### src/rtl/divider.sv
// Signed 32-bit restoring divider, one quotient bit per cycle.
// Truncates toward zero; remainder takes the dividend's sign (MIPS div).
module divider (
  input  logic        clk,
  input  logic        reset,
  input  logic        start,
  input  logic [31:0] dividendo,
  input  logic [31:0] divisor,
  output logic [31:0] quociente,
  output logic [31:0] resto,
  output logic        calculando,
  output logic        div_zero
);

  typedef enum logic [1:0] {
    IDLE = 2'd0,
    CALC = 2'd1,
    FIX  = 2'd2
  } state_t;

  state_t      state_q, state_d;
  logic [31:0] r_q, r_d;
  logic [31:0] q_q, q_d;
  logic [31:0] dvs_q, dvs_d;
  logic        sdd_q, sdd_d;
  logic        sdv_q, sdv_d;
  logic [5:0]  cnt_q, cnt_d;
  logic [31:0] quo_q, quo_d;
  logic [31:0] rem_q, rem_d;
  logic        dz_q, dz_d;

  logic [32:0] shf;
  logic [32:0] diff;
  logic [31:0] dd_mag;
  logic [31:0] dv_mag;

  // Operand magnitudes; 0x80000000 maps to itself, read as unsigned 2^31.
  always_comb begin
    dd_mag = dividendo[31] ? (32'd0 - dividendo) : dividendo;
    dv_mag = divisor[31] ? (32'd0 - divisor) : divisor;
    shf    = {r_q, q_q[31]};
    diff   = shf - {1'b0, dvs_q};
  end

  // Next-state and datapath: start always wins, then the FSM step.
  always_comb begin
    state_d = state_q;
    r_d     = r_q;
    q_d     = q_q;
    dvs_d   = dvs_q;
    sdd_d   = sdd_q;
    sdv_d   = sdv_q;
    cnt_d   = cnt_q;
    quo_d   = quo_q;
    rem_d   = rem_q;
    dz_d    = dz_q;
    if (start) begin
      if (divisor == 32'd0) begin
        dz_d    = 1'b1;
        quo_d   = 32'd0;
        rem_d   = 32'd0;
        state_d = IDLE;
      end else begin
        q_d     = dd_mag;
        dvs_d   = dv_mag;
        sdd_d   = dividendo[31];
        sdv_d   = divisor[31];
        r_d     = 32'd0;
        cnt_d   = 6'd0;
        dz_d    = 1'b0;
        state_d = CALC;
      end
    end else begin
      unique case (state_q)
        IDLE: ;
        CALC: begin
          if (!diff[32]) begin
            r_d = diff[31:0];
            q_d = {q_q[30:0], 1'b1};
          end else begin
            r_d = shf[31:0];
            q_d = {q_q[30:0], 1'b0};
          end
          cnt_d = cnt_q + 6'd1;
          if (cnt_q == 6'd31) state_d = FIX;
        end
        FIX: begin
          quo_d   = (sdd_q ^ sdv_q) ? (32'd0 - q_q) : q_q;
          rem_d   = sdd_q ? (32'd0 - r_q) : r_q;
          state_d = IDLE;
        end
        default: state_d = IDLE;
      endcase
    end
  end

  // State registers with synchronous reset.
  always_ff @(posedge clk) begin
    if (reset) begin
      state_q <= IDLE;
      r_q     <= 32'd0;
      q_q     <= 32'd0;
      dvs_q   <= 32'd0;
      sdd_q   <= 1'b0;
      sdv_q   <= 1'b0;
      cnt_q   <= 6'd0;
      quo_q   <= 32'd0;
      rem_q   <= 32'd0;
      dz_q    <= 1'b0;
    end else begin
      state_q <= state_d;
      r_q     <= r_d;
      q_q     <= q_d;
      dvs_q   <= dvs_d;
      sdd_q   <= sdd_d;
      sdv_q   <= sdv_d;
      cnt_q   <= cnt_d;
      quo_q   <= quo_d;
      rem_q   <= rem_d;
      dz_q    <= dz_d;
    end
  end

  assign quociente  = quo_q;
  assign resto      = rem_q;
  assign calculando = (state_q != IDLE);
  assign div_zero   = dz_q;

endmodule

### config.mk
export PLATFORM = asap7
export DESIGN_NAME = divider
export DESIGN_NICKNAME = d
export VERILOG_FILES = /design/src/rtl/divider.sv
export SDC_FILE = /design/constraint.sdc
export NUM_CORES = 1
export LEC_CHECK = 0
export CAP_MARGIN = 20
export CORE_MARGIN = 0.5
export CORE_UTILIZATION = 35
export CORNER = BC
export DETAILED_ROUTE_END_ITERATION = 10
export DONT_BUFFER_PORTS = 1
export PLACE_DENSITY = 0.63
export SETUP_SLACK_MARGIN = 5.0
export SLEW_MARGIN = 20
export SYNTH_ARGS = -nofsm -noshare
export SYNTH_HDL_FRONTEND = slang
export SYNTH_SLANG_ARGS = --single-unit
### constraint.sdc
# times in ps, capacitances in fF
create_clock -name clk -period 600 [get_ports clk]
set_clock_uncertainty 15 [all_clocks]
set_input_delay 120 -clock clk [delete_from_list [all_inputs] [get_ports clk]]
set_output_delay 120 -clock clk [all_outputs]
set_load 3 [all_outputs]
### asap7_excerpts/config.mk
# From asap7/config.mk (excerpt)
# The design's config.mk overrides what is set with ?=.
export DONT_USE_CELLS          = *x1p*_ASAP7* *xp*_ASAP7*
export DONT_USE_CELLS          += SDF* ICG*
export IO_PLACER_H             ?= M4
export IO_PLACER_V             ?= M5
export MIN_ROUTING_LAYER       ?= M2
export MIN_CLK_ROUTING_LAYER   ?= M4
export MAX_ROUTING_LAYER       ?= M7
### asap7_excerpts/tech.lef
# From asap7/lef/asap7_tech_1x_201209.lef (excerpt)
LAYER M1
  TYPE ROUTING ;
  DIRECTION VERTICAL ;
  PITCH 0.036 ;
  WIDTH 0.018 ;
END M1
LAYER M2
  TYPE ROUTING ;
  DIRECTION HORIZONTAL ;
  WIDTH 0.018 ;
  PITCH 0.045 0.036 ;
END M2
LAYER M3
  TYPE ROUTING ;
  DIRECTION VERTICAL ;
  PITCH 0.036 ;
  WIDTH 0.018 ;
END M3
LAYER M4
  TYPE ROUTING ;
  DIRECTION HORIZONTAL ;
  PITCH 0.048 ;
  WIDTH 0.024 ;
END M4
LAYER M5
  TYPE ROUTING ;
  DIRECTION VERTICAL ;
  PITCH 0.048 ;
  WIDTH 0.024 ;
END M5
LAYER M6
  TYPE ROUTING ;
  DIRECTION HORIZONTAL ;
  PITCH 0.064 ;
  WIDTH 0.032 ;
END M6
LAYER M7
  TYPE ROUTING ;
  DIRECTION VERTICAL ;
  PITCH 0.064 ;
  WIDTH 0.032 ;
  TYPE ROUTING ;
  DIRECTION VERTICAL ;
END M7
# From asap7/lef/asap7sc7p5t_28_R_1x_220121a.lef (excerpt)
SITE asap7sc7p5t
  CLASS CORE ;
  SIZE 0.054 BY 0.270 ;
END asap7sc7p5t
### asap7_excerpts/setRC.tcl
# From asap7/setRC.tcl (excerpt)
# kohm/um and fF/um, for estimates until the routed wires are extracted.
set_layer_rc -layer M2 -resistance 4.62311E-02 -capacitance 1.84542E-01
set_layer_rc -layer M3 -resistance 3.63251E-02 -capacitance 1.53955E-01
set_layer_rc -layer M4 -resistance 2.03083E-02 -capacitance 1.89434E-01
set_layer_rc -layer M5 -resistance 1.93005E-02 -capacitance 1.71593E-01
set_layer_rc -layer M6 -resistance 1.18619E-02 -capacitance 1.76146E-01
set_layer_rc -layer M7 -resistance 1.25311E-02 -capacitance 1.47030E-01
set_wire_rc -signal -resistance 3.23151E-02 -capacitance 1.73323E-01
set_wire_rc -clock -resistance 5.13971E-02 -capacitance 1.44549E-01
### asap7_excerpts/cells.lib
/* Parts of the Liberty data used for synthesis and timing (excerpt, values as in the source). It
   holds, for a selection of cell families, the type with the most total area after synthesis of the
   first run. It also covers part of the worst setup path after layout of the first run. Some of
   that path's arcs have their delay table, with only the index points near the path's slews and
   loads. Where several tables fit an arc's edges, the slowest sets its delay; tables that set no
   delay on this path are left out. The other tables are samples, cut to their first index points.
   Units and nominal conditions, the same in each file, are given once. Other cells, attributes and
   tables are omitted. */
/* asap7/lib/NLDM/asap7sc7p5t_AO_RVT_FF_nldm_211120.lib.gz */
library (asap7sc7p5t_AO_RVT_FF_nldm_211120) {
  delay_model : table_lookup;
  capacitive_load_unit (1,ff);
  leakage_power_unit : "1pW";
  time_unit : "1ps";
  voltage_unit : "1V";
  nom_temperature : 0;
  nom_voltage : 0.77;
  operating_conditions (PVT_0P77V_0C) {
    process : 1;
    temperature : 0;
    voltage : 0.77;
  }
  lu_table_template (delay_template_7x7_x1) {
    variable_1 : input_net_transition;
    variable_2 : total_output_net_capacitance;
  }
  cell (AO21x1_ASAP7_75t_R) {
    area : 0.08748;
    leakage_power () {
      value : 82.0151;
    }
    pin (Y) {
      direction : output;
      function : "(A1 * A2) + (B)";
      timing () {
        related_pin : "B";
        timing_sense : positive_unate;
        timing_type : combinational;
        when : "(!A1 * A2)";
        cell_fall (delay_template_7x7_x1) {
          index_1 ("10, 20");
          index_2 ("0.72, 1.44");
          values ( \
            "16.1007, 18.2854", \
            "18.1893, 20.3957" \
          );
        }
      }
    }
    pin (A1) {
      direction : input;
      capacitance : 0.620008;
    }
    pin (A2) {
      direction : input;
      capacitance : 0.634173;
    }
    pin (B) {
      direction : input;
      capacitance : 0.634463;
    }
  }
}
/* asap7/lib/NLDM/asap7sc7p5t_OA_RVT_FF_nldm_211120.lib.gz */
library (asap7sc7p5t_OA_RVT_FF_nldm_211120) {
  lu_table_template (delay_template_7x7_x1) {
    variable_1 : input_net_transition;
    variable_2 : total_output_net_capacitance;
  }
  cell (OA211x2_ASAP7_75t_R) {
    area : 0.11664;
    pin (Y) {
      direction : output;
      function : "(A1 * B * C) + (A2 * B * C)";
      timing () {
        related_pin : "B";
        timing_sense : positive_unate;
        timing_type : combinational;
        when : "(A1 * A2 * C)";
        cell_fall (delay_template_7x7_x1) {
          index_1 ("80, 160");
          index_2 ("1.44, 2.88");
          values ( \
            "48.6831, 51.7503", \
            "65.2794, 68.6959" \
          );
        }
      }
    }
    pin (A1) {
      direction : input;
      capacitance : 0.541166;
    }
    pin (A2) {
      direction : input;
      capacitance : 0.570419;
    }
    pin (B) {
      direction : input;
      capacitance : 0.437017;
    }
    pin (C) {
      direction : input;
      capacitance : 0.447261;
    }
  }
}
/* asap7/lib/NLDM/asap7sc7p5t_SIMPLE_RVT_FF_nldm_211120.lib.gz */
library (asap7sc7p5t_SIMPLE_RVT_FF_nldm_250407) {
  lu_table_template (delay_template_7x7) {
    variable_1 : input_net_transition;
    variable_2 : total_output_net_capacitance;
  }
  power_lut_template (power_template_7x7) {
    variable_1 : input_transition_time;
    variable_2 : total_output_net_capacitance;
  }
  cell (AND2x2_ASAP7_75t_R) {
    area : 0.08748;
    cell_leakage_power : 91.3895;
    leakage_power () {
      value : 91.3895;
    }
    pin (Y) {
      direction : output;
      function : "(A * B)";
      timing () {
        related_pin : "B";
        timing_sense : positive_unate;
        timing_type : combinational;
        cell_fall (delay_template_7x7) {
          index_1 ("5, 10");
          index_2 ("1.44, 2.88");
          values ( \
            "13.9294, 16.1726", \
            "15.5715, 17.8149" \
          );
        }
      }
    }
    pin (A) {
      direction : input;
      capacitance : 0.565527;
    }
    pin (B) {
      direction : input;
      capacitance : 0.577011;
    }
  }
  cell (OR4x2_ASAP7_75t_R) {
    area : 0.11664;
    pin (Y) {
      direction : output;
      function : "(A) + (B) + (C) + (D)";
      timing () {
        related_pin : "D";
        timing_sense : positive_unate;
        timing_type : combinational;
        cell_fall (delay_template_7x7) {
          index_1 ("5, 10, 20, 40, 80");
          index_2 ("1.44, 2.88, 5.76, 11.52");
          values ( \
            "31.6042, 34.883, 40.1276, 48.715", \
            "32.4115, 35.6892, 40.9294, 49.5161", \
            "33.878, 37.1541, 42.398, 50.9912", \
            "36.5125, 39.7872, 45.0362, 53.6431", \
            "40.348, 43.728, 49.1391, 57.9138" \
          );
        }
      }
    }
    pin (A) {
      direction : input;
      capacitance : 0.656953;
    }
    pin (B) {
      direction : input;
      capacitance : 0.61397;
    }
    pin (C) {
      direction : input;
      capacitance : 0.611683;
    }
    pin (D) {
      direction : input;
      capacitance : 0.629715;
    }
  }
  cell (OR5x1_ASAP7_75t_R) {
    area : 0.11664;
    pin (Y) {
      direction : output;
      function : "(A) + (B) + (C) + (D) + (E)";
      timing () {
        related_pin : "E";
        timing_sense : positive_unate;
        timing_type : combinational;
        cell_fall (delay_template_7x7) {
          index_1 ("5, 10");
          index_2 ("1.44, 2.88");
          values ( \
            "34.6834, 39.835", \
            "35.5111, 40.6736" \
          );
        }
      }
    }
    pin (A) {
      direction : input;
      capacitance : 0.56734;
    }
    pin (B) {
      direction : input;
      capacitance : 0.522478;
    }
    pin (C) {
      direction : input;
      capacitance : 0.520474;
    }
    pin (D) {
      direction : input;
      capacitance : 0.52088;
    }
    pin (E) {
      direction : input;
      capacitance : 0.561649;
    }
  }
  cell (XNOR2x2_ASAP7_75t_R) {
    area : 0.16038;
    cell_leakage_power : 154.365;
    leakage_power () {
      value : 154.365;
    }
    pin (Y) {
      direction : output;
      function : "(A * B) + (!A * !B)";
      internal_power () {
        related_pin : "B";
        rise_power (power_template_7x7) {
          index_1 ("5, 10, 20");
          index_2 ("1.44, 2.88");
          values ( \
            "1.28126, 1.30148", \
            "1.26902, 1.28803", \
            "1.2616, 1.28099" \
          );
        }
      }
    }
    pin (A) {
      direction : input;
      capacitance : 1.08224;
    }
    pin (B) {
      direction : input;
      capacitance : 1.01434;
    }
  }
}
/* asap7/lib/NLDM/asap7sc7p5t_SEQ_RVT_FF_nldm_220123.lib */
library (asap7sc7p5t_SEQ_RVT_FF_nldm_220123) {
  power_lut_template (passive_power_template_7x1) {
    variable_1 : input_transition_time;
  }
  cell (DFFHQNx1_ASAP7_75t_R) {
    area : 0.2916;
    leakage_power () {
      value : 150.698;
    }
    pin (QN) {
      direction : output;
      function : "IQN";
    }
    pin (CLK) {
      direction : input;
      capacitance : 0.52201;
      internal_power () {
        when : "(!D * !QN)";
        fall_power (passive_power_template_7x1) {
          index_1 ("5, 10");
          values ( \
            "0.729938, 0.724046" \
          );
        }
      }
    }
    pin (D) {
      direction : input;
      capacitance : 0.62135;
    }
    ff (IQN,IQNN) {
      clocked_on : "CLK";
      next_state : "!D";
    }
  }
}
After elaboration in Yosys (flattened, before gate mapping)
Index checks and enable logic that the tools add are counted.
{"block": "word_totals", "register_bits": 171, "latchBits": 0, "ramBits": 0, "rom_bits": 0, "inputBits": 67, "out_inout_bits": 66, "wordCells": 59, "memories": 0}
{"block": "op_classes", "add_sub_neg": 6, "multipliers": 0, "div_mod_pow": 0, "magnitude_cmp": 0, "n_eq_ne": 7, "shift": 0, "muxes": 25, "bitwise": 2, "reduce_logical": 9}
{"cell": "32-bit 2-to-1 mux", "n": 16}
{"cell": "1-bit by 32-bit subtractor with 32-bit output (first input constant)", "n": 4}
{"cell": "33-bit by 32-bit subtractor with 33-bit output", "n": 1}
{"cell": "32-bit logical NOT", "n": 1}
{"cell": "6-bit 2-to-1 mux", "n": 3}
{"cell": "2-bit AND reduction", "n": 4}
{"cell": "6-bit by 1-bit adder with 6-bit output (second input constant)", "n": 1}
{"cell": "6-bit by 5-bit == test with 1-bit output (second input constant)", "n": 1}
{"cell": "2-bit nonzero test", "n": 3}
{"cell": "2-bit 2-to-1 mux", "n": 2}
{"cell": "2-bit inequality test (second input constant)", "n": 2}
{"cell": "2-bit one-hot mux with 2 select lines", "n": 1}
{"cell": "1-bit 2-to-1 mux", "n": 3}
{"cell": "3-bit inequality test (second input constant)", "n": 1}
{"cell": "2-bit by 1-bit == test with 1-bit output (second input constant)", "n": 1}
{"cell": "2-bit == test (second input constant)", "n": 1}
{"cell": "2-bit logical NOT", "n": 1}
{"cell": "2-bit by 1-bit inequality test with 1-bit output (second input constant)", "n": 1}
{"cell": "1-bit inverter", "n": 1}
{"cell": "1-bit XOR", "n": 1}

Longest topological paths before layout
Gate-level depths: netlist of the first run.
{"block": "logic_depth", "ltp_word": 4, "depth_mapped": 14, "mapped_depth_nobuf": 13}

Worst setup path before layout of the first run
OpenSTA, ideal clock, no wires.
{"block": "synth_timing", "path_kind": "in2reg", "start": "input divisor[4]", "end": "register q_q[24]", "setup_time_ps": 14.4, "arrival_ps": 431.2, "t_required_ps": 570.6, "path_slack_ps": 139.4, "cell_stages": 11, "path_buffers": 2, "path_cell_list": "OR5x1 > OR5x1 > OR4x2 > OR4x2 > OR5x1 > OR3x2 > OA21x2 > BUFx6f > BUFx6f > OR3x4 > OAI21x1"}
{"block": "synth_between", "elab_chain_len": 3}
{"element": "start, declared", "line_no": "8", "source": "input logic [31:0] divisor,"}
{"element": "32-bit logical NOT", "line_no": "58", "source": "if (divisor == 32'd0) begin"}
{"element": "2-bit inequality test (no line)"}
{"element": "2-bit AND reduction (no line)"}
{"element": "end signal, assigned", "line_no": "113", "source": "q_q <= q_d;"}
{"element": "end, declared", "line_no": "23", "source": "logic [31:0] q_q, q_d;"}
Every way passes these cells.
A chain may end at the register's enable or synchronous reset.

Worst setup path after layout of the first run
{"block": "layout_timing", "start": "input divisor[4]", "end": "register q_q[7]"}
Same word-level chain as after synthesis.

Use of the excerpt's cells after synthesis of the first run
{"lib_cell": "DFFHQNx1", "n": 171, "area_um2": 49.864}
{"lib_cell": "XNOR2x2", "n": 157, "area_um2": 25.180}
{"lib_cell": "AND2x2", "n": 111, "area_um2": 9.710}
{"lib_cell": "AO21x1", "n": 111, "area_um2": 9.710}
{"lib_cell": "OA211x2", "n": 63, "area_um2": 7.348}
{"lib_cell": "OR5x1", "n": 8, "area_um2": 0.933}
{"lib_cell": "OR4x2", "n": 2, "area_um2": 0.233}
{"lib_cell": "types not in the excerpt (32)", "n": 813, "area_um2": 77.609}
{"lib_cell": "total", "n": 1436, "area_um2": 180.588}

Worst setup path after layout of the first run, arc by arc
Extracted parasitics: loads include the wires, and delays are computed at the effective capacitance, not at the whole load.
{"block": "layout_path_start", "path_kind": "in2reg", "port_arrival_ps": 120.0}
{"lib_cell": "OR5x1", "pins": "E to Y", "edges": "fall to fall", "input_wire_delay_ps": 0.1, "in_slew_ps": 0.3, "output_load_fF": 2.64, "cell_delay_ps": 38.1, "t_out_ps": 158.2}
{"lib_cell": "OR5x1", "pins": "D to Y", "edges": "fall to fall", "input_wire_delay_ps": 0.2, "in_slew_ps": 21.9, "output_load_fF": 3.31, "cell_delay_ps": 43.1, "t_out_ps": 201.4}
{"lib_cell": "OR4x2", "pins": "D to Y", "edges": "fall to fall", "input_wire_delay_ps": 0.9, "in_slew_ps": 26.1, "output_load_fF": 3.41, "cell_delay_ps": 38.8, "t_out_ps": 241.2}
{"lib_cell": "OR4x2", "pins": "D to Y", "edges": "fall to fall", "input_wire_delay_ps": 0.4, "in_slew_ps": 17.7, "output_load_fF": 5.11, "cell_delay_ps": 40.4, "t_out_ps": 282.0}
{"lib_cell": "OR5x1", "pins": "B to Y", "edges": "fall to fall", "input_wire_delay_ps": 1.1, "in_slew_ps": 23.2, "output_load_fF": 4.04, "cell_delay_ps": 42.9, "t_out_ps": 325.9}
{"lib_cell": "OR3x2", "pins": "B to Y", "edges": "fall to fall", "input_wire_delay_ps": 0.3, "in_slew_ps": 29.6, "output_load_fF": 3.57, "cell_delay_ps": 33.2, "t_out_ps": 359.4}
{"lib_cell": "OA21x2", "pins": "B to Y", "edges": "fall to fall", "input_wire_delay_ps": 0.2, "in_slew_ps": 17.2, "output_load_fF": 31.17, "cell_delay_ps": 45.2, "t_out_ps": 404.8}
{"lib_cell": "OA211x2", "pins": "B to Y", "edges": "fall to fall", "input_wire_delay_ps": 10.8, "in_slew_ps": 96.5, "output_load_fF": 0.87, "cell_delay_ps": 50.9, "t_out_ps": 466.5}
{"lib_cell": "AO21x1", "pins": "B to Y", "edges": "fall to fall", "input_wire_delay_ps": 0.1, "in_slew_ps": 12.0, "output_load_fF": 0.72, "cell_delay_ps": 16.5, "t_out_ps": 483.1}
{"lib_cell": "AND2x2", "pins": "B to Y", "edges": "fall to fall", "input_wire_delay_ps": 0.1, "in_slew_ps": 8.4, "output_load_fF": 0.66, "cell_delay_ps": 13.8, "t_out_ps": 497.0}
{"block": "layout_capture", "arrival_ps": 497.1, "t_required_ps": 639.2, "path_slack_ps": 142.2}

==> summary.md, run 1 <==
| Metric | Value |
|---|---|
| Status | `complete, no violations` |
| DRT Wirelength | `3860 um` |
| Cell row count | `83` |
| Largest net degree at the start of global routing | `56` |
| Net Count, Synth | `around 1500` |
| Worst Max-Slew Pin Slew | `about 220 ps` |
| Critical path cell sequence | `OR5x1 > OR5x1 > OR4x2 > OR4x2 > OR5x1 > OR3x2 > OA21x2 > OA211x2 > AO21x1 > AND2x2` |
| Tot GR Track Use | `0.0841` |
| Vias | `12500` |
| Sequential element share of the synthesized area | `0.276` |
| Num CTS Buffers | `17` |
| Vias per cell | `roughly 8` |
| Min Tclk post-route | `458 ps` |
| Seq. cell area | `49.9 um^2` |
| Global-route wire length before repair | `6000 um` |
| Final total power | `1290 uW` |
| Highest-count cells in the layout ignoring fill and taps | `171 x DFFHQNx1, 157 x XNOR2x2, 141 x INVx1` |
| Iter 0 DRT Violations | `about 220` |
| # DRC | `0` |
| M3 routed WL | `1860 um` |
| Fin cells | `1551` |
| Grt ovf | `0` |
| Synth warn | `1` |
| CP max-delay cell | `OA211x2` |
| Primary FF master, synth | `DFFHQNx1` |
| CP delay by family, top | `simple AND/OR/NAND/NOR gates` |
| Syn_area_per_cell | `0.126 um^2` |
| Setup crit end kind | `register` |
| Most common cell after layout, fill and taps aside | `DFFHQNx1` |
| Full die area | `562 um^2` |
| Relative slew margins | `0.303` |
| Leakage | `roughly 0.13 uW` |
| # IOs | `133` |
| Post-synth top area cell | `DFFHQNx1` |
| Nets | `about 1400` |
| M4 wire length | `305 um` |
| Critical Path Stages | `10` |
| Clock slew at reported path FFs | `11 ps` |
| Hold Crit Depth | `1` |
| FMAX | `2180 MHz` |
| Maximum VDD drop | `around 0.0029 V` |
| Final period util | `0.763` |
| Post-CTS setup buffer count | `0` |
| Placer Congestion | `0.583` |
| Worst-case clock buffer depth | `2` |
| PortBufs | `0` |
| DRT Pass-1 Iters | `4` |
| Synthesized cell area | `181 um^2` |
| Final-report max-slew violation count | `0` |
| Post-synth ARST share | `0` |
| Multi-input logic area | `around 120 um^2` |
| Area grow syn2layout | `4.46%` |
| Hold Slack | `20.3 ps` |
| Setup violation total in the final timing report | `0` |
| Share of cells above drive strength 1 | `0.374` |
| Placed Cells | `1519` |
| Routed WL per cell | `2.49 um` |
| RSZ-0062 raised after global routing | `no` |
| Arrival @ worst endpoint | `just under 500 ps` |
| Initial Utilization | `0.356` |
| Final-layout fill cell count | `about 2400` |
| Final setup TNS | `0 ps` |
| Cts hold-fix bufs | `0` |
| Cell count after synthesis | `between 1000 and 1500` |
| Post-cts resize count | `0` |
| Max FO, Critical Path | `38` |
| Worst Path Buf+Inv | `0` |
| M2 WL | `1600 um` |
| CTS tree | `built` |
| Post-synth cell types | `39` |
| N_diodes | `0` |
| Root buf cell | `BUFx8` |
| CP startpoint kind | `input pin` |
| CTS sink count | `~170` |
| DP HPWL | `between 2000 and 3000 um` |
| Min-Delay Path Class | `reg -> reg` |
| R2R depth | `12` |
| Synth top area cells | `DFFHQNx1 28%, XNOR2x2 14%, AND2x2 5.4%` |
| Synth top area share | `0.276` |
| Die Y-Extent | `approximately 24 um` |
| H-tree depth | `4` |
| Seq cells post-synth | `171` |
| Maxcap violations | `0` |
| Number of routed nets with antenna violations | `0` |
| Power Dens Cells | `a little under 7000 nW/um^2` |
| Final hold violation count | `0` |
| Most frequent CP cell | `OR5x1` |
| Req. time, crit path | `639 ps` |
| Die X | `approximately 24 um` |
| Vias in the first global route | `between 10000 and 15000` |
| Core Box Area | `507 um^2` |
| Crit path largest cell delay | `51 ps` |
| Later-pin clock latency in the skew report | `about 63 ps` |
| Crit Path Category | `in -> reg` |
[synthesized netlist by cell type, types with 2 or more instances]
cell      number
AO32x1        28
OR4x2          2
AO221x1       14
AOI211x1       3
AO22x1         7
MAJx2         17
XOR2x2        17
OR5x1          8
AND4x1        23
NAND2x1       56
DFFHQNx1     171
INVx1        141
XNOR2x2      157
AND2x2       111
BUFx6f         4
OA21x2        62
OR3x2          8
OR2x2         31
OAI21x1       41
BUFx2         78
AO211x2        3
NOR2x1        37
AND5x1         6
OAI22x1       65
OR3x4          2
AO31x2         2
BUFx3          8
AO21x1       111
OR3x1         51
NAND3x1        5
AOI21x1       36
OA211x2       63
OR4x1         12
AND3x1        51
[routing by layer]
layer / up-vias / global-route usage / part of all wire
M7: - / 0 / 0
M6: 0 / 0 / 0
M5: 0 / 0.0195 / 0.024
M4: 103 / 0.0225 / 0.079
M3: 616 / 0.168 / 0.48
M2: 6900 / 0.200 / 0.41
M1: 4877 / - / -
[cell families (layout without fill, tap and decap cells)]
group / Yosys count / in the layout / synth area share
DFF: 171 / 171 / 0.276
AOI/OAI and AO/OA: 438 / 438 / 0.279
xor gates and xnor gates: 174 / 174 / 0.155
adders and majority gates: 18 / 18 / 0.0135
and+or+nand+nor: 403 / 403 / 0.204
buffers and inverters: 232 / 181 / 0.0733
[flip-flops by register name (all words and copies together), names as in the netlist]
signal	flops
dvs_q	32
q_q	32
quociente	32
r_q	32
resto	32
cnt_q	6
state_q	2
div_zero	1
sdd_q	1
sdv_q	1
[power by group]
part	total [uW]	internal, uW	switching [uW]	leakage (uW)
registers	472	447	24.9	0.0279
clock network	566	341	225	0.00803
logic	256	146	109	0.0948
[worst paths after layout]
kind,start,end,slack [ps]
max,divisor[4],q_q[7]$_SDFFE_PP0P_,142
max reg2reg,r_q[0]$_SDFFE_PP0P_,r_q[4]$_SDFFE_PP0P_,168
min,resto[20]$_SDFFE_PP0P_,resto[20]$_SDFFE_PP0P_,20
min reg2reg,resto[20]$_SDFFE_PP0P_,resto[20]$_SDFFE_PP0P_,20
[final cells by class]
type,instances,area share
timing repair buffer,8,0.00495
tap,166,0.0257
clock inverter,12,0.0144
inverter,141,0.0327
sequential,171,0.264
clock buffer,20,0.0351
multi-input combinational,1033,0.623
[through the flow]
step	setup WS, ps	area, um^2	util
floorplan	139	181	-
finish	142	189	0.372
global placement	85.4	179	0.354
CTS	147	189	0.372
global route	135	189	0.372
detailed placement	83.1	179	0.354
No activity file was read; power rests on OpenSTA's default activity.
==> run 2: changes to the inputs <==
- clock period: 600 -> 430 ps (I/O delays scaled with it)
==> summary.md, run 2 (synthesized netlist as in run 1, its figures left out) <==
| Metric | Value |
|---|---|
| Crit Path Category | `reg -> reg (was in -> reg)` |
| Full die area | `562 um^2 (unchanged)` |
| Power Dens Cells | `9420 nW/um^2 (was 6850 nW/um^2)` |
| Reg2reg end | `r_q[29]$_SDFFE_PP0P_ (was r_q[4]$_SDFFE_PP0P_)` |
| Combinational Power Share | `0.202 (was 0.198)` |
| Grt ovf | `0 (unchanged)` |
| Post-cts resize count | `0 (unchanged)` |
| Pint | `1290 uW (was 935 uW)` |
| Grt M4 use | `0.0268 (was 0.0225)` |
| Largest net degree at the start of global routing | `60 (was 56)` |
| Req. time, crit path | `467 ps (was 639 ps)` |
| R2R depth | `14 (was 12)` |
| Crit path largest cell delay | `43 ps (was 51 ps)` |
| Post-CTS setup buffer count | `0 (unchanged)` |
| Vias | `12600 (was 12500)` |
| Maxcap violations | `0 (unchanged)` |
| Number of routed nets with antenna violations | `0 (unchanged)` |
| Root buf cell | `BUFx8 (unchanged)` |
| H-tree depth | `4 (unchanged)` |
| Max FO, Critical Path | `17 (was 38)` |
| Final hold violation count | `0 (unchanged)` |
| RR Startpoint | `dvs_q[0]$_SDFFE_PP0P_ (was r_q[0]$_SDFFE_PP0P_)` |
| Final-layout fill cell count | `2432 (was 2395)` |
| Min-Delay Path Class | `in -> reg (was reg -> reg)` |
| Vias per cell | `7.99 (was 8.06)` |
| Critical path origin | `dvs_q[0]$_SDFFE_PP0P_ (was divisor[4])` |
| Cell row count | `83 (unchanged)` |
| P_sw | `508 uW (was 358 uW)` |
| Cts hold-fix bufs | `0 (unchanged)` |
| Setup crit end kind | `register (unchanged)` |
| Worst-case clock buffer depth | `2 (unchanged)` |
| Sequential power share | `0.364 (was 0.365)` |
| Share of cells above drive strength 1 | `0.386 (was 0.374)` |
| # IOs | `133 (unchanged)` |
| CTS tree | `built (unchanged)` |
| Most used routing layer | `M2 (unchanged)` |
| Status | `complete, no violations (unchanged)` |
| Core Box Area | `507 um^2 (unchanged)` |
| Clock share of power | `0.435 (was 0.438)` |
| Highest-count cells in the layout ignoring fill and taps | `171 x DFFHQNx1, 157 x XNOR2x2, 141 x INVx1 (unchanged)` |
| Leakage | `0.134 uW (was 0.131 uW)` |
| Global-route wire length before repair | `6070 um (was 6000 um)` |
| N_diodes | `0 (unchanged)` |
| Switching part of the total power | `0.282 (was 0.277)` |
| Die X | `23.7 um (unchanged)` |
| # DRC | `0 (unchanged)` |
| M2 Track Usage GR | `0.198 (was 0.200)` |
| Final-report max-slew violation count | `0 (unchanged)` |
| Clock slew at reported path FFs | `12 ps (was 11 ps)` |
| Nets | `1468 (was 1440)` |
| CP max-delay cell | `DFFHQNx1 (was OA211x2)` |
| Arrival @ worst endpoint | `423 ps (was 497 ps)` |
| FMAX | `2590 MHz` |
| CP startpoint kind | `register (was input pin)` |
| Maximum VDD drop | `0.00443 V (was 0.00286 V)` |
| Fin cells | `1579 (was 1551)` |
| Multi-input logic area | `118 um^2 (unchanged)` |
| Tot GR Track Use | `0.0858 (was 0.0841)` |
| Min Tclk post-route | `386 ps` |
| Worst Max-Slew Pin Slew | `120 ps (was 223 ps)` |
| Routed WL per cell | `2.52 um (was 2.49 um)` |
| Hold Crit Depth | `1 (unchanged)` |
| Hold Crit Endpoint | `state_q[0]$_SDFFE_PP0P_ (was resto[20]$_SDFFE_PP0P_)` |
| Later-pin clock latency in the skew report | `63 ps (about the same)` |
| Seq. cell area | `49.9 um^2 (unchanged)` |
| Most frequent CP cell | `INVx1 (was OR5x1)` |
| CTS sink count | `171 (unchanged)` |
| Setup violation total in the final timing report | `0 (unchanged)` |
| Worst hold start | `reset (was resto[20]$_SDFFE_PP0P_)` |
| Placer Congestion | `0.540 (was 0.583)` |
| Final period util | `0.899` |
| DP HPWL | `3040 um (was 2930 um)` |
| Critical path cell sequence | `INVx1 > NAND2x1 > FAx1 > INVx1 > MAJx2 > AO211x2 > AND4x1 > OA21x2 > OA211x2 > OR3x1 > AND2x2 > BUFx3 > AO32x1 > AO31x2 (was OR5x1 > OR5x1 > OR4x2 > OR4x2 > OR5x1 > OR3x2 > OA21x2 > OA211x2 > AO21x1 > AND2x2)` |
| Placed Cells | `1547 (was 1519)` |
| RSZ-0062 raised after global routing | `no (unchanged)` |
| Die Y-Extent | `23.7 um (unchanged)` |
| Hold Slack | `10.1 ps (was 20.3 ps)` |
| Most common cell after layout, fill and taps aside | `DFFHQNx1 (unchanged)` |
| Register-to-register setup slack | `44 ps (was 168 ps)` |
| PortBufs | `0 (unchanged)` |
| Num CTS Buffers | `17 (unchanged)` |
| Relative slew margins | `0.624 (was 0.303)` |
| Vias in the first global route | `11500 (was 11400)` |
| DRT Wirelength | `3980 um (was 3860 um)` |
| Initial Utilization | `0.356 (unchanged)` |
| Iter 0 DRT Violations | `231 (was 224)` |
| M3 usage | `0.169 (was 0.168)` |
| DRT Pass-1 Iters | `4 (unchanged)` |
| Area grow syn2layout | `5.89% (was 4.46%)` |
run 2: metal layers:
layer / up-vias / wire length [um]
M3: 546 / 1910
M6: 0 / 0
M2: 7032 / 1610
M1: 4933 / -
M7: - / 0
M5: 0 / 129
M4: 104 / 326
run 2: cell type report:
cell class | instances | area share
Inverter | 141 | 0.0323
Tap cell | 166 | 0.0253
Clock inverter | 12 | 0.0153
Multi-Input combinational cell | 1033 | 0.615
Clock buffer | 20 | 0.0335
Sequential cell | 171 | 0.261
Timing Repair Buffer | 36 | 0.0183
run 2: power groups by stage:
stage	logic [uW]	clock network, uW	registers [uW]
2_1_floorplan	356	0	664
3_3_place_gp	362	0	673
3_5_place_dp	364	0	673
4_1_cts	365	792	655
5_1_grt	377	812	656
6_report	364	783	655
run 2: worst max path at each step:
| stage | slack (ps) | endpoint | depth (start not counted) |
|---|---|---|---|
| floorplan | 6 | q_q[24]$_SDFFE_PP0P_ | 11 |
| global placement | -0.9 | q_q[24]$_SDFFE_PP0P_ | 10 |
| detailed placement | -3 | q_q[24]$_SDFFE_PP0P_ | 10 |
| CTS | 42 | r_q[29]$_SDFFE_PP0P_ | 14 |
| global route | 27 | r_q[29]$_SDFFE_PP0P_ | 14 |
| finish | 44 | r_q[29]$_SDFFE_PP0P_ | 14 |
run 2: critical path: cells and delay by family (launching register included):
family	cells	cell delay [ps]
simple gates	4	98
buf+inv	3	57
fa+ha+maj	2	42
compound gates	5	112
flops	1	43
run 2: through the flow:
stage / instance area (um^2) / setup WS, ps / util / power (uW) / setup TNS, ps
final: 191 / 43.5 / 0.377 / 1800 / 0
after global routing: 191 / 26.9 / 0.377 / 1840 / 0
after CTS: 191 / 42.4 / 0.377 / 1810 / 0
after detailed placement: 182 / -2.87 / 0.359 / 1040 / -5.34
after global placement: 182 / -0.942 / 0.359 / 1030 / -0.942
after floorplan: 181 / 5.61 / - / 1020 / 0
==> run 3: changes to the inputs <==
- CORE_UTILIZATION: 35 -> 55
- PLACE_DENSITY: 0.63 -> 0.85
==> summary.md, run 3 (synthesized netlist as in run 1, its figures left out) <==
| Metric | Value |
|---|---|
| Area grow syn2layout | `3.17% (was 5.89%)` |
| Final Instance Area | `186 um^2 (was 191 um^2)` |
| Full die area | `366 um^2 (was 562 um^2)` |
| Final period util | `0.908 (was 0.899)` |
| Worst hold start | `reset (unchanged)` |
| Tot GR Track Use | `0.120 (was 0.0858)` |
| # IOs | `133 (unchanged)` |
| Setup ws final | `39.6 ps (was 43.5 ps)` |
| CTS tree | `built (unchanged)` |
| Placer Congestion | `0.595 (was 0.540)` |
| Worst-case clock buffer depth | `2 (unchanged)` |
| FMAX | `2560 MHz (was 2590 MHz)` |
| Clock slew at reported path FFs | `15 ps (was 12 ps)` |
| Most common cell after layout, fill and taps aside | `DFFHQNx1 (unchanged)` |
| Initial Utilization | `0.562 (was 0.356)` |
| Post-CTS setup buffer count | `0 (unchanged)` |
| Later-pin clock latency in the skew report | `67 ps (was 63 ps)` |
| Leakage | `0.130 uW (was 0.134 uW)` |
| Fin cells | `1535 (was 1579)` |
| Core Box Area | `321 um^2 (was 507 um^2)` |
| Nets | `1460 (was 1468)` |
| Min Tclk post-route | `390 ps (was 386 ps)` |
| Maxcap violations | `0 (unchanged)` |
| M3 routed WL | `1830 um (was 1910 um)` |
| Cell row count | `66 (was 83)` |
| Global-route wire length before repair | `5680 um (was 6070 um)` |
| Vias per cell | `8.39 (was 7.99)` |
| CTS sink count | `171 (unchanged)` |
| Critical path origin | `dvs_q[0]$_SDFFE_PP0P_ (unchanged)` |
| Switching part of the total power | `0.286 (was 0.282)` |
| Clock share of power | `0.357 (was 0.435)` |
| DP Area | `180 um^2 (was 182 um^2)` |
| Vias in the first global route | `11600 (was 11500)` |
| Reg2reg end | `r_q[17]$_SDFFE_PP0P_ (was r_q[29]$_SDFFE_PP0P_)` |
| Min-Delay Path Class | `in -> reg (unchanged)` |
| Routed WL per cell | `2.37 um (was 2.52 um)` |
| Vias | `12900 (was 12600)` |
| Hold Crit Endpoint | `state_q[0]$_SDFFE_PP0P_ (unchanged)` |
| Die Y-Extent | `19.1 um (was 23.7 um)` |
| DRT Wirelength | `3640 um (was 3980 um)` |
| # DRC | `0 (unchanged)` |
| Util after Layout | `0.580 (was 0.377)` |
| Die X | `19.1 um (was 23.7 um)` |
| Final setup TNS | `0 ps (unchanged)` |
| Crit Path Category | `reg -> reg (unchanged)` |
| Final-report max-slew violation count | `0 (unchanged)` |
| PortBufs | `0 (unchanged)` |
| M2 WL | `1320 um (was 1610 um)` |
| Grt ovf | `0 (unchanged)` |
| Combinational Power Share | `0.230 (was 0.202)` |
| P_sw | `453 uW (was 508 uW)` |
| Relative slew margins | `0.553 (was 0.624)` |
| Final-layout fill cell count | `1589 (was 2432)` |
| H-tree depth | `4 (unchanged)` |
| Pre-CTS WS | `-11.7 ps (was -2.87 ps)` |
| Final hold violation count | `0 (unchanged)` |
| N_diodes | `0 (unchanged)` |
| DP HPWL | `2740 um (was 3040 um)` |
| Setup crit end kind | `register (unchanged)` |
| Setup violation total in the final timing report | `0 (unchanged)` |
| M4 wire length | `347 um (was 326 um)` |
| Share of cells above drive strength 1 | `0.382 (was 0.386)` |
| Num CTS Buffers | `17 (unchanged)` |
| Register-to-register setup slack | `40 ps (was 44 ps)` |
| Placed Cells | `1505 (was 1547)` |
| CP startpoint kind | `register (unchanged)` |
| Power Dens Cells | `8510 nW/um^2 (was 9420 nW/um^2)` |
| Highest-count cells in the layout ignoring fill and taps | `171 x DFFHQNx1, 157 x XNOR2x2, 141 x INVx1 (unchanged)` |
| RSZ-0062 raised after global routing | `no (unchanged)` |
| DRT Pass-1 Iters | `5 (was 4)` |
| RR Startpoint | `dvs_q[0]$_SDFFE_PP0P_ (unchanged)` |
| Number of routed nets with antenna violations | `0 (unchanged)` |
| Post-cts resize count | `0 (unchanged)` |
| Max FO, Critical Path | `12 (was 17)` |
| Seq. cell area | `49.9 um^2 (unchanged)` |
| Largest net degree at the start of global routing | `60 (unchanged)` |
| Arrival @ worst endpoint | `427 ps (was 423 ps)` |
| Maximum VDD drop | `0.00302 V (was 0.00443 V)` |
| Hold Crit Depth | `1 (unchanged)` |
| Pint | `1130 uW (was 1290 uW)` |
| Worst Max-Slew Pin Slew | `143 ps (was 120 ps)` |
| Iter 0 DRT Violations | `368 (was 231)` |
| Root buf cell | `BUFx4 (was BUFx8)` |
| R2R depth | `14 (unchanged)` |
| Req. time, crit path | `467 ps (about the same)` |
| Status | `complete, no violations (unchanged)` |
| Multi-input logic area | `118 um^2 (unchanged)` |
| Sequential power share | `0.413 (was 0.364)` |
| Cts hold-fix bufs | `0 (unchanged)` |
-- run 3: changes by cell type in the layout (fill, tap and decap cells not counted), moves of 2 or more --
cell        change
CKINVDCx10      -2
BUFx10         +16
BUFx3           -9
INVx3           +2
BUFx16f        -16
-- run 3: power groups by stage --
stage | combinational, uW | sequential, uW | clock (uW)
2_1_floorplan | 356 | 664 | 0
3_3_place_gp | 358 | 673 | 0
3_5_place_dp | 362 | 673 | 0
4_1_cts | 363 | 654 | 568
5_1_grt | 376 | 655 | 586
6_report | 365 | 654 | 566
-- run 3: cell type report --
type                       count  share of cell area
multi-input combinational   1033               0.631
sequential                   171               0.268
inverter                     141              0.0331
clock buffer                  19              0.0228
tap                          132              0.0207
timing repair buffer          28              0.0153
clock inverter                11             0.00978
-- run 3: through the flow --
| stage | hold WS, ps | total power (uW) |
|---|---|---|
| floorplan | 19.3 | 1020 |
| global placement | 20.1 | 1030 |
| detailed placement | 20.2 | 1040 |
| CTS | 5.38 | 1590 |
| global route | 0.663 | 1620 |
| finish | 4.35 | 1590 |
-- run 3: critical path, stage by stage, from the launching register on --
cell	delay (ps)
DFFHQNx1	44
INVx1	15
NAND2x1	14
FAx1	21
INVx1	13
MAJx2	21
AO211x2	22
AND4x1	27
OA21x2	24
OA211x2	23
OR3x1	25
NAND2x1	37
BUFx3	27
OR4x1	31
NAND3x1	13
-- run 3: how the worst max path moves through the flow --
stage                            to  slack, ps
6_report       r_q[17]$_SDFFE_PP0P_         40
5_1_grt        r_q[17]$_SDFFE_PP0P_         33
4_1_cts        r_q[17]$_SDFFE_PP0P_         46
3_5_place_dp   q_q[16]$_SDFFE_PP0P_        -12
3_3_place_gp   q_q[16]$_SDFFE_PP0P_         -9
2_1_floorplan  q_q[24]$_SDFFE_PP0P_          6
-- run 3: routing by layer --
metal | GRT usage | part of all wire
M2 | 0.271 | 0.36
M3 | 0.249 | 0.50
M4 | 0.0280 | 0.095
M5 | 0.0331 | 0.038
M6 | 0 | 0
M7 | 0 | 0
